### src/rtl/reel_pkg.sv
// Shared types and constants for the three-reel round controller.
// Reel bit order everywhere is {h, m, l} = bits [2:0].
package reel_pkg;

  typedef enum logic [2:0] {IDLE, SPIN3, SPIN2, SPIN1, DONE} round_state_t;

  localparam int REEL_W = 2;

  // Frozen-reel masks shown on the stopped output in each state
  localparam logic [2:0] STOP_IDLE  = 3'b111;
  localparam logic [2:0] STOP_SPIN3 = 3'b000;
  localparam logic [2:0] STOP_SPIN2 = 3'b100;
  localparam logic [2:0] STOP_SPIN1 = 3'b110;
  localparam logic [2:0] STOP_DONE  = 3'b111;

  // Stopped mask that a given state presents
  function automatic logic [2:0] stop_mask(round_state_t s);
    case (s)
      SPIN3:   stop_mask = STOP_SPIN3;
      SPIN2:   stop_mask = STOP_SPIN2;
      SPIN1:   stop_mask = STOP_SPIN1;
      DONE:    stop_mask = STOP_DONE;
      default: stop_mask = STOP_IDLE;
    endcase
  endfunction

  // One-hot reel that a press freezes when taken in state s
  function automatic logic [2:0] stop_sel(round_state_t s);
    case (s)
      SPIN3:   stop_sel = 3'b100;
      SPIN2:   stop_sel = 3'b010;
      SPIN1:   stop_sel = 3'b001;
      default: stop_sel = 3'b000;
    endcase
  endfunction

endpackage

### src/rtl/button_debouncer.sv
// Push-button debouncer: dout follows din only after DEB_CYCLES
// consecutive samples that differ from the current dout.
// Used by reel_stop_sequencer when BTN_DEBOUNCE_EN is defined.
module button_debouncer #(
  parameter int DEB_CYCLES = 20_000
) (
  input  logic clk,
  input  logic rst,
  input  logic din,
  output logic dout
);

  localparam int CNT_W = $clog2(DEB_CYCLES + 1);

  logic [CNT_W-1:0] cnt_reg;

  // Count disagreeing samples; any agreeing sample restarts the count
  always_ff @(posedge clk or posedge rst) begin
    if (rst) begin
      cnt_reg <= '0;
      dout    <= 1'b0;
    end else if (din == dout) begin
      cnt_reg <= '0;
    end else if (cnt_reg == CNT_W'(DEB_CYCLES - 1)) begin
      dout    <= din;
      cnt_reg <= '0;
    end else begin
      cnt_reg <= cnt_reg + 1'b1;
    end
  end

endmodule

### src/rtl/reel_stop_sequencer.sv
// Round controller for the three-reel random display.
// One press starts all reels, each further press stops one reel in
// h -> m -> l order; a win is flagged when all three stopped reels match.
// Optional build macro: BTN_DEBOUNCE_EN (inserts button_debouncer after
// the 2-flop synchroniser; without it only the synchroniser is used).
module reel_stop_sequencer
  import reel_pkg::*;
#(
  parameter int TICK_DIV   = 100_000,
  parameter int DEB_CYCLES = 20_000
) (
  input  logic       clk,
  input  logic       rst,
  input  logic       button,
  input  logic [2:0] Ctrl,
  input  logic [7:0] rand_in,
  output logic [3:0] h,
  output logic [3:0] m,
  output logic [3:0] l,
  output logic [2:0] stopped,
  output logic       busy,
  output logic       win,
  output logic [7:0] rounds
);

  localparam int TICK_W = (TICK_DIV > 1) ? $clog2(TICK_DIV) : 1;

  logic [TICK_W-1:0]     tick_cnt_reg;
  logic                  tick;
  logic                  btn_meta_reg;
  logic                  btn_sync_reg;
  logic                  btn_cond;
  logic                  btn_prev_reg;
  logic                  press;
  logic [2:0]            stop_now;
  logic [3*REEL_W-1:0]   reel_bus;
  logic                  reels_equal;
  round_state_t          state_reg;
  logic                  win_pend_reg;
  logic                  unused_rand;

  assign unused_rand = ^rand_in[7:6];

  // Free-running reel-update divider; tick pulses on the last count
  always_ff @(posedge clk or posedge rst) begin
    if (rst)       tick_cnt_reg <= '0;
    else if (tick) tick_cnt_reg <= '0;
    else           tick_cnt_reg <= tick_cnt_reg + 1'b1;
  end

  assign tick = (tick_cnt_reg == TICK_W'(TICK_DIV - 1));

  // Two-flop synchroniser for the asynchronous push-button
  always_ff @(posedge clk or posedge rst) begin
    if (rst) begin
      btn_meta_reg <= 1'b0;
      btn_sync_reg <= 1'b0;
    end else begin
      btn_meta_reg <= button;
      btn_sync_reg <= btn_meta_reg;
    end
  end

`ifdef BTN_DEBOUNCE_EN
  button_debouncer #(
    .DEB_CYCLES(DEB_CYCLES)
  ) u_debouncer (
    .clk (clk),
    .rst (rst),
    .din (btn_sync_reg),
    .dout(btn_cond)
  );
`else
  logic unused_deb;
  assign unused_deb = (DEB_CYCLES < 1);
  assign btn_cond   = btn_sync_reg;
`endif

  // Previous conditioned level for rising-edge detection
  always_ff @(posedge clk or posedge rst) begin
    if (rst) btn_prev_reg <= 1'b0;
    else     btn_prev_reg <= btn_cond;
  end

  assign press    = btn_cond & ~btn_prev_reg;
  // A reel being stopped this cycle must not take a coincident tick
  assign stop_now = press ? stop_sel(state_reg) : 3'b000;

  // One register per reel: reload on tick while spinning and not held
  for (genvar gi = 0; gi < 3; gi++) begin : g_reel
    logic [REEL_W-1:0] val_reg;
    logic              load;

    assign load = tick & ~stopped[gi] & ~stop_now[gi] & ~Ctrl[gi];

    // Reel value register
    always_ff @(posedge clk or posedge rst) begin
      if (rst)       val_reg <= '0;
      else if (load) val_reg <= rand_in[REEL_W*gi +: REEL_W];
    end

    assign reel_bus[REEL_W*gi +: REEL_W] = val_reg;
  end

  assign h = {{(4-REEL_W){1'b0}}, reel_bus[2*REEL_W +: REEL_W]};
  assign m = {{(4-REEL_W){1'b0}}, reel_bus[1*REEL_W +: REEL_W]};
  assign l = {{(4-REEL_W){1'b0}}, reel_bus[0 +: REEL_W]};

  assign reels_equal = (reel_bus[2*REEL_W +: REEL_W] == reel_bus[REEL_W +: REEL_W]) &&
                       (reel_bus[REEL_W +: REEL_W]   == reel_bus[0 +: REEL_W]);

  // Round FSM with registered stopped/busy/win/rounds outputs
  always_ff @(posedge clk or posedge rst) begin
    if (rst) begin
      state_reg    <= IDLE;
      stopped      <= STOP_IDLE;
      busy         <= 1'b0;
      win          <= 1'b0;
      win_pend_reg <= 1'b0;
      rounds       <= 8'd0;
    end else begin
      // Reels are frozen in DONE, so the comparison one cycle later is stable
      win_pend_reg <= 1'b0;
      if (win_pend_reg) win <= reels_equal;
      if (press) begin
        case (state_reg)
          IDLE, DONE: begin
            state_reg <= SPIN3;
            stopped   <= stop_mask(SPIN3);
            busy      <= 1'b1;
            win       <= 1'b0;
          end
          SPIN3: begin
            state_reg <= SPIN2;
            stopped   <= stop_mask(SPIN2);
          end
          SPIN2: begin
            state_reg <= SPIN1;
            stopped   <= stop_mask(SPIN1);
          end
          SPIN1: begin
            state_reg    <= DONE;
            stopped      <= stop_mask(DONE);
            busy         <= 1'b0;
            win_pend_reg <= 1'b1;
            if (rounds != 8'hFF) rounds <= rounds + 8'd1;
          end
          default: begin
            state_reg <= IDLE;
            stopped   <= STOP_IDLE;
            busy      <= 1'b0;
          end
        endcase
      end
    end
  end

endmodule
### config.mk
export PLATFORM = ihp-sg13g2
export DESIGN_NAME = reel_stop_sequencer
export DESIGN_NICKNAME = d
export VERILOG_FILES = /design/src/rtl/reel_pkg.sv /design/src/rtl/button_debouncer.sv /design/src/rtl/reel_stop_sequencer.sv
export SDC_FILE = /design/constraint.sdc
export NUM_CORES = 1
export LEC_CHECK = 0
export ABC_AREA = 1
export BUFFER_PORTS_ARGS = -buffer_cell sg13g2_buf_4
export CAP_MARGIN = 20
export CORE_MARGIN = 20
export CORE_UTILIZATION = 40
export CTS_CLUSTER_SIZE = 5
export DETAILED_ROUTE_END_ITERATION = 8
export SLEW_MARGIN = 5
export SYNTH_ARGS = -nofsm -noshare
export SYNTH_HDL_FRONTEND = slang
export SYNTH_SLANG_ARGS = --single-unit
### constraint.sdc
create_clock -name clk -period 1.4 [get_ports clk]
set_input_delay 0.28 -clock clk [delete_from_list [all_inputs] [get_ports clk]]
set_output_delay 0.28 -clock clk [all_outputs]
set_load 0.02 [all_outputs]
After elaboration in Yosys (flattened, before gate mapping)
Cells that the tools add are included.
- logic and storage cells: 61
- output and inout port bits: 25
- flip-flop bits (word level): 43
- eq/ne operators: 8
- reduce and logical (&&, ||, !) cells: 6
- add/sub/neg operators: 2
- bitwise logic cells: 21
- multiplexer cells: 11
- operator list (operator ; number):
    one-hot mux 3 bit (3 select lines) ; 2
    adder 17 x 1 -> 17 bit (second input constant) ; 1
    == test 17 bit (second input constant) ; 1
    two-way mux 17 bit ; 1
    one-hot mux 3 bit (4 select lines) ; 1
    NOT 1 bit ; 11
    AND 1 bit ; 10
    adder 8 x 1 -> 8 bit (second input constant) ; 1
    inequality test 8 bit (second input constant) ; 1
    == test 3 x 2 -> 1 bit (second input constant) ; 2
    two-way mux 1 bit ; 5
    == test 2 bit ; 2
    OR reduction 2 bit ; 2
    == test 3 x 1 -> 1 bit (second input constant) ; 1
    == test 3 bit (second input constant) ; 1
    zero test 3 bit ; 1
    two-way mux 3 bit ; 1
    AND reduction 3 bit ; 1
    one-hot mux 1 bit (2 select lines) ; 1
    AND reduction 2 bit ; 1
    logical AND 1 bit ; 1

Longest topological paths before layout
Gate-level depths: netlist (run 1).
- depth after elaboration: 6
- mapped depth: 10
- mapped depth without buffers: 10

Least setup slack after synthesis (run 1)
OpenSTA, ideal clock, no wires.
- path type: register -> register
- from: register tick_cnt_reg[0]
- to: register tick_cnt_reg[16]
- path buffers: 0
- required time: 1.281 ns
- cell stages (with the launch flop): 10
- arrival time: 1.322 ns
- path slack: -0.041 ns
- cell sequence: dfrbpq_1 nand2_2 nor3_2 nand4_1 nor3_2 nand4_1 nor3_2 nand2_2 nand2_2 nor2b_2
- cells in the longest elaborated chain, start to end: 2
- elaborated cells between the ends (all ways): 3
- classes of those cells: 1 x add/sub; 1 x eq/ne; 1 x mux
- ends and longest elaborated chain (element ; line ; source):
    from (decl) ; reel_stop_sequencer.sv:28 ; logic [TICK_W-1:0] tick_cnt_reg;
    from (signal assigned) ; reel_stop_sequencer.sv:48 ; else tick_cnt_reg <= tick_cnt_reg + 1'b1;
    adder 17 x 1 -> 17 bit / == test 17 bit (equally long branches) ; reel_stop_sequencer.sv:48, reel_stop_sequencer.sv:51 ;
    two-way mux 17 bit (*) ; reel_stop_sequencer.sv:47 ; else if (tick) tick_cnt_reg <= '0;
Every way passes the cells marked *; elsewhere a longest branch is shown, timed or not.
A chain may end at the register's enable or synchronous reset.

Worst setup path in the final report (run 1)
Ends and elaborated chain as after synthesis.

==> flow_metrics.tcl, run 1 <==
set metrics [dict create \
    cts.sinks 43 \
    whs_ns 0.1411 \
    firstDrtPassIters 4 \
    synth_common_cells "43 x dfrbpq_1, 29 x inv_1, 16 x nor2_1, 15 x nand2_1, 11 x nor3_1" \
    grt_pass1_wl_mm 8.913 \
    status "completed" \
    coreArea_um2 8054 \
    hold_path.class "in -> reg" \
    ant_nets 0 \
    post-place-ws_ns 0.08927 \
    largest_reg_flops 17 \
    crit_path_top_delay_cell "dfrbpq_2" \
    drv_fanout 0 \
    grt-ovfl-total 0 \
    slew_headroom 0.9117 \
    cts_root_buffer "buf_4" \
    drive_gt1_frac 0.2244 \
    yosysMostFrequentCell "dfrbpq_1" \
    cp.arrival_ns 1.46 \
    timing.fmax_mhz 739.6 \
    synth.top_cell.area_share 0.6094 \
    setup_tns_ns 0 \
    cap_violations 0 \
    hold_viol_final 0 \
    ys_ff_latch 43 \
    h-tree-depth 3 \
    die-area_um2 17680 \
    yosysSeqAreaShare 0.6094 \
    vdd_drop_max_mv 5.610 \
    path_delay_family "simple AND/OR/NAND/NOR gates" \
    path_max_fanout 4 \
    post-route-period-util 0.9658 \
    fp.dieW_um 133.0 \
    drc 0 \
    r2r_slack_ns 0.05 \
    start_util 0.4292 \
    grt_setup_unrepaired "true" \
    avgSynthCellArea_um2 18.10 \
    grt_pass1_vias 1507 \
    synth_cell_types 26 \
    antenna_cells 0 \
    syn_area_um2 3456 \
    finalSetupViolations 0 \
    total_leakage_power_nw 261.5 \
    skew_ns 0.004947 \
    powerDensity_nw_per_um2 673.2 \
    critPathKind "reg -> reg" \
    synthCells 191 \
    ctsHoldBuffers 0 \
    slew_violations 0 \
    synth_top_area_cell "dfrbpq_1" \
    die_h_um 133.0 \
    clock_latency_ns 0.23 \
    synth_flop_cell "dfrbpq_1" \
    num_rows 23 \
    wl_per_cell_um 21.83 \
    vias 1425 \
    drtIter0Drc 46 \
    setup_ws_ns 0.04792 \
    vias_per_cell 5.610 \
    synth.top_cells.by_area "dfrbpq_1 61%, inv_1 4.6%, nor2_1 3.4%" \
    cts_tree "built" \
    post-route-util 0.5240 \
    path_buf_inv 0 \
    syn2layout_area_growth_pct 22.10 \
    period_minus_slack_ns 1.352 \
    wl_mm 5.545 \
    nWellTaps 0 \
    worstSetupStartpointType "register" \
    finalNetCount 265 \
    numPortBuffers 30 \
    worst_slew_pin_slew_ns 0.2213 \
    cpPeakStageDelay_ns 0.20 \
    grt_usage 0.04652 \
    synth_warnings 1 \
    gp_congestion 0.5116 \
    clockBufferDepth 2 \
    end_kind "register" \
    cts.clk_slew.worst_paths_ns 0.04 \
    worstPathRequired_ns 1.51 \
    numCtsBuffers 9 \
    grt_max_degree 9 \
    antenna_found_initial 0 \
    place_hpwl_mm 4.229 \
    io_pins 39 \
    crit_chain "nand2_2 > nor3_2 > nand4_1 > nor3_2 > nand4_1 > nor3_2 > nand2_2 > nand2_2 > nor2b_2" \
]
[worst reg2reg max path: cells and delay by family (launching register included)]
family,cells,stage delay (ns)
DFF,1,0.20
and+or+nand+nor,9,1.04
[worst paths after layout]
check                                 from          endpoint  cells after the start
max in group asynchronous              rst   tick_cnt_reg[5]                      3
min                                 button      btn_meta_reg                      1
max reg2reg                tick_cnt_reg[0]  tick_cnt_reg[16]                      9
min reg2reg                   btn_meta_reg          btn_cond                      0
min in group asynchronous              rst   tick_cnt_reg[8]                      2
max                        tick_cnt_reg[0]  tick_cnt_reg[16]                      9
[report_power, final]
part	internal [mW]	switching [mW]
Clock	0.247	0.275
Combinational	0.189	0.227
Sequential	1.85	0.0542
[cell families (layout without fill, tap and decap cells)]
group | Yosys count | after routing | synth area share
buffers and inverters | 36 | 94 | 0.06037
muxes | 6 | 6 | 0.03150
AOI/OAI and AO/OA | 19 | 19 | 0.05092
xor gates and xnor gates | 11 | 11 | 0.04619
other | 1 | 6 | 0.002100
DFF | 43 | 43 | 0.6094
and+or+nand+nor | 75 | 75 | 0.1995
[repair_timing]
item | in CTS | in global routing
setup endpoints to repair | 0 | 6
gates resized for setup | 0 | 3
setup buffers | 0 | 7
[metal layers]
metal | vias to the layer above | track usage | wire [um]
Metal1 | 773 | - | -
Metal5 | - | 0 | 0
Metal3 | 22 | 0.07896 | 2666
Metal4 | 0 | 0 | 84
Metal2 | 630 | 0.1109 | 2794
[cell type report]
type | count | area [um^2]
fill | 460 | 3834
timing repair buffer | 50 | 604.2
clock inverter | 5 | 27.22
tie | 6 | 43.55
inverter | 30 | 165.1
clock buffer | 9 | 130.6
multi-input combinational | 111 | 1139
sequential | 43 | 2110
[cells in the final DEF (no fill, tap or decap)]
cell type	Yosys	final
a21o_1	1	1
a21oi_1	9	8
a21oi_2	0	1
and2_1	1	1
and4_1	1	1
buf_1	6	15
buf_2	0	4
buf_4	0	39
buf_8	0	1
dfrbpq_1	43	41
dfrbpq_2	0	2
inv_1	29	34
inv_2	1	1
mux2_1	6	6
nand2_1	15	15
nand2_2	3	3
nand2b_1	2	2
nand3_1	8	8
nand4_1	4	4
nor2_1	16	16
nor2b_1	4	4
nor2b_2	2	2
nor3_1	11	11
nor3_2	3	3
nor4_1	3	3
nor4_2	1	1
o21ai_1	9	9
or2_1	1	1
tielo	1	6
xnor2_1	8	8
xor2_1	3	3
[stage by stage]
stage / cell area [um^2] / power (mW) / instances
detailed placement: 4003 / 2.346 / 233
CTS: 4160 / 2.869 / 247
floorplan: 3493 / 2.147 / 196
finish: 4220 / 2.841 / 254
global placement: 4003 / 2.342 / 233
global route: 4220 / 2.964 / 254
(Power assumes the default switching activity.)
==> inputs of run 2 (changes only) <==
- ABC_CLOCK_PERIOD_IN_PS: unset -> 1400
- RECOVER_POWER: unset -> 25
==> run 2 against run 1 <==
Setup slack gained 0.0029 ns. Critical path depth is the same. Clock power is essentially flat. Via count grew 0.21%. Critical endpoint unchanged. Largest cell class unchanged.
==> flow_metrics.tcl, run 2 (same netlist as run 1, synthesis figures left out) <==
set metrics [dict create \
    status "completed" \
    timing.fmax_mhz 741.2 \
    grt_setup_unrepaired "true" \
    finalNetCount 265 \
    clockBufferDepth 2 \
    vias_per_cell 5.622 \
    cap_violations 0 \
    finalSetupViolations 0 \
    path_max_fanout 4 \
    vias 1428 \
    min_from "btn_meta_reg" \
    cts.sinks 43 \
    die-area_um2 17680 \
    grt_usage 0.04652 \
    r2r_start "tick_cnt_reg[0]" \
    crit_start "tick_cnt_reg[0]" \
    powerDensity_nw_per_um2 674.5 \
    nFillCells 462 \
    critPathKind "reg -> reg" \
    fp.dieW_um 133.0 \
    gp_congestion 0.5116 \
    slew_violations 0 \
    multi_input_area_um2 1139 \
    drive_gt1_frac 0.2126 \
    clock_latency_ns 0.22 \
    total_leakage_power_nw 261.5 \
    cts.clk_slew.worst_paths_ns 0.04 \
    wl_mm 5.535 \
    hold_viol_final 0 \
    die_h_um 133.0 \
    start_util 0.4292 \
    numCtsBuffers 9 \
    hold_path_depth 0 \
    ant_nets 0 \
    finalPower_mw 2.836 \
    wl_per_cell_um 21.79 \
    firstDrtPassIters 4 \
    grt_pass1_wl_mm 8.913 \
    grt_max_degree 9 \
    slew_headroom 0.9114 \
    grt-ovfl-total 0 \
    coreArea_um2 8054 \
    vdd_drop_max_mv 5.620 \
    place_hpwl_mm 4.229 \
    final_common_cell "dfrbpq_1" \
    drtIter0Drc 44 \
    drc 0 \
    post-route-period-util 0.9637 \
    numPortBuffers 30 \
    skew_ns 0.003908 \
    largest_reg_flops 17 \
    h-tree-depth 3 \
    end_kind "register" \
    num_rows 23 \
    antenna_cells 0 \
    cp.arrival_ns 1.46 \
    r2r_slack_ns 0.05 \
    cts_root_buffer "buf_4" \
    antenna_found_initial 0 \
    final-seq-area_um2 2110 \
    period_minus_slack_ns 1.349 \
    worst_slew_pin_slew_ns 0.2221 \
    reg2reg_depth 9 \
    worstPathRequired_ns 1.51 \
    worstSetupStartpointType "register" \
    syn2layout_area_growth_pct 21.63 \
    io_pins 39 \
    nWellTaps 0 \
    most-common-layout-cells "41 x dfrbpq_1, 37 x buf_4, 34 x inv_1" \
    cts_tree "built" \
    post-route-util 0.5220 \
    hold_path.class "reg -> reg" \
    grt_pass1_vias 1507 \
    drv_fanout 0 \
]
[run 2: cell count changes in the layout (fill, tap and decap cells not counted), sizes merged]
cell / previous run / this run
buf: 59 / 57
dlygate4sd2: 0 / 2
[run 2: timing repair]
| action | CTS | global route |
|---|---|---|
| resized for setup | 0 | 3 |
| setup endpoints to repair | 0 | 6 |
| setup buffers | 0 | 7 |
| hold buffers | 0 | 0 |
[run 2: layout make-up]
cell class                 count  share of cell area
clock buffer                   9             0.03107
clock inverter                 5            0.006474
inverter                      30             0.03927
multi-input combinational    111              0.2710
sequential                    43              0.5019
tie                            6             0.01036
timing repair buffer          50              0.1398
[run 2: path summary, 6_finish.rpt]
check | end
setup / recovery | tick_cnt_reg[16]
hold / removal | btn_cond
setup reg to reg | tick_cnt_reg[16]
hold reg to reg | btn_cond
max in group asynchronous | btn_meta_reg
min in group asynchronous | tick_cnt_reg[8]
[run 2: metal layers]
metal,vias up,GRT usage,wire length (um)
Metal1,772,-,-
Metal2,629,0.1109,2729
Metal3,25,0.07896,2660
Metal4,2,0,133
Metal5,-,0,12
[run 2: stage by stage]
stage / hold slack, ns / setup TNS [ns] / cell area, um^2 / std cells / worst slack [ns]
after floorplan: 0.1836 / -0.04064 / 3493 / 196 / -0.04064
after global placement: 0.1844 / 0 / 4003 / 233 / 0.1037
after detailed placement: 0.1860 / 0 / 4003 / 233 / 0.08927
after CTS: 0.1276 / 0 / 4160 / 247 / 0.06537
after global routing: 0.2007 / -0.09798 / 4204 / 254 / -0.04996
final: 0.1965 / 0 / 4204 / 254 / 0.05079
[run 2: report_power, final]
group | total [mW] | internal, mW | switching (mW)
sequential | 1.90 | 1.85 | 0.0544
combinational | 0.413 | 0.186 | 0.227
clock | 0.520 | 0.247 | 0.273
[run 2: critical path, stage by stage (launching register included)]
cell and delay, ns:
dfrbpq_2 0.20, nand2_2 0.07, nor3_2 0.11, nand4_1 0.16, nor3_2 0.13, nand4_1 0.17, nor3_2 0.18, nand2_2 0.09
nand2_2 0.03, nor2b_2 0.09
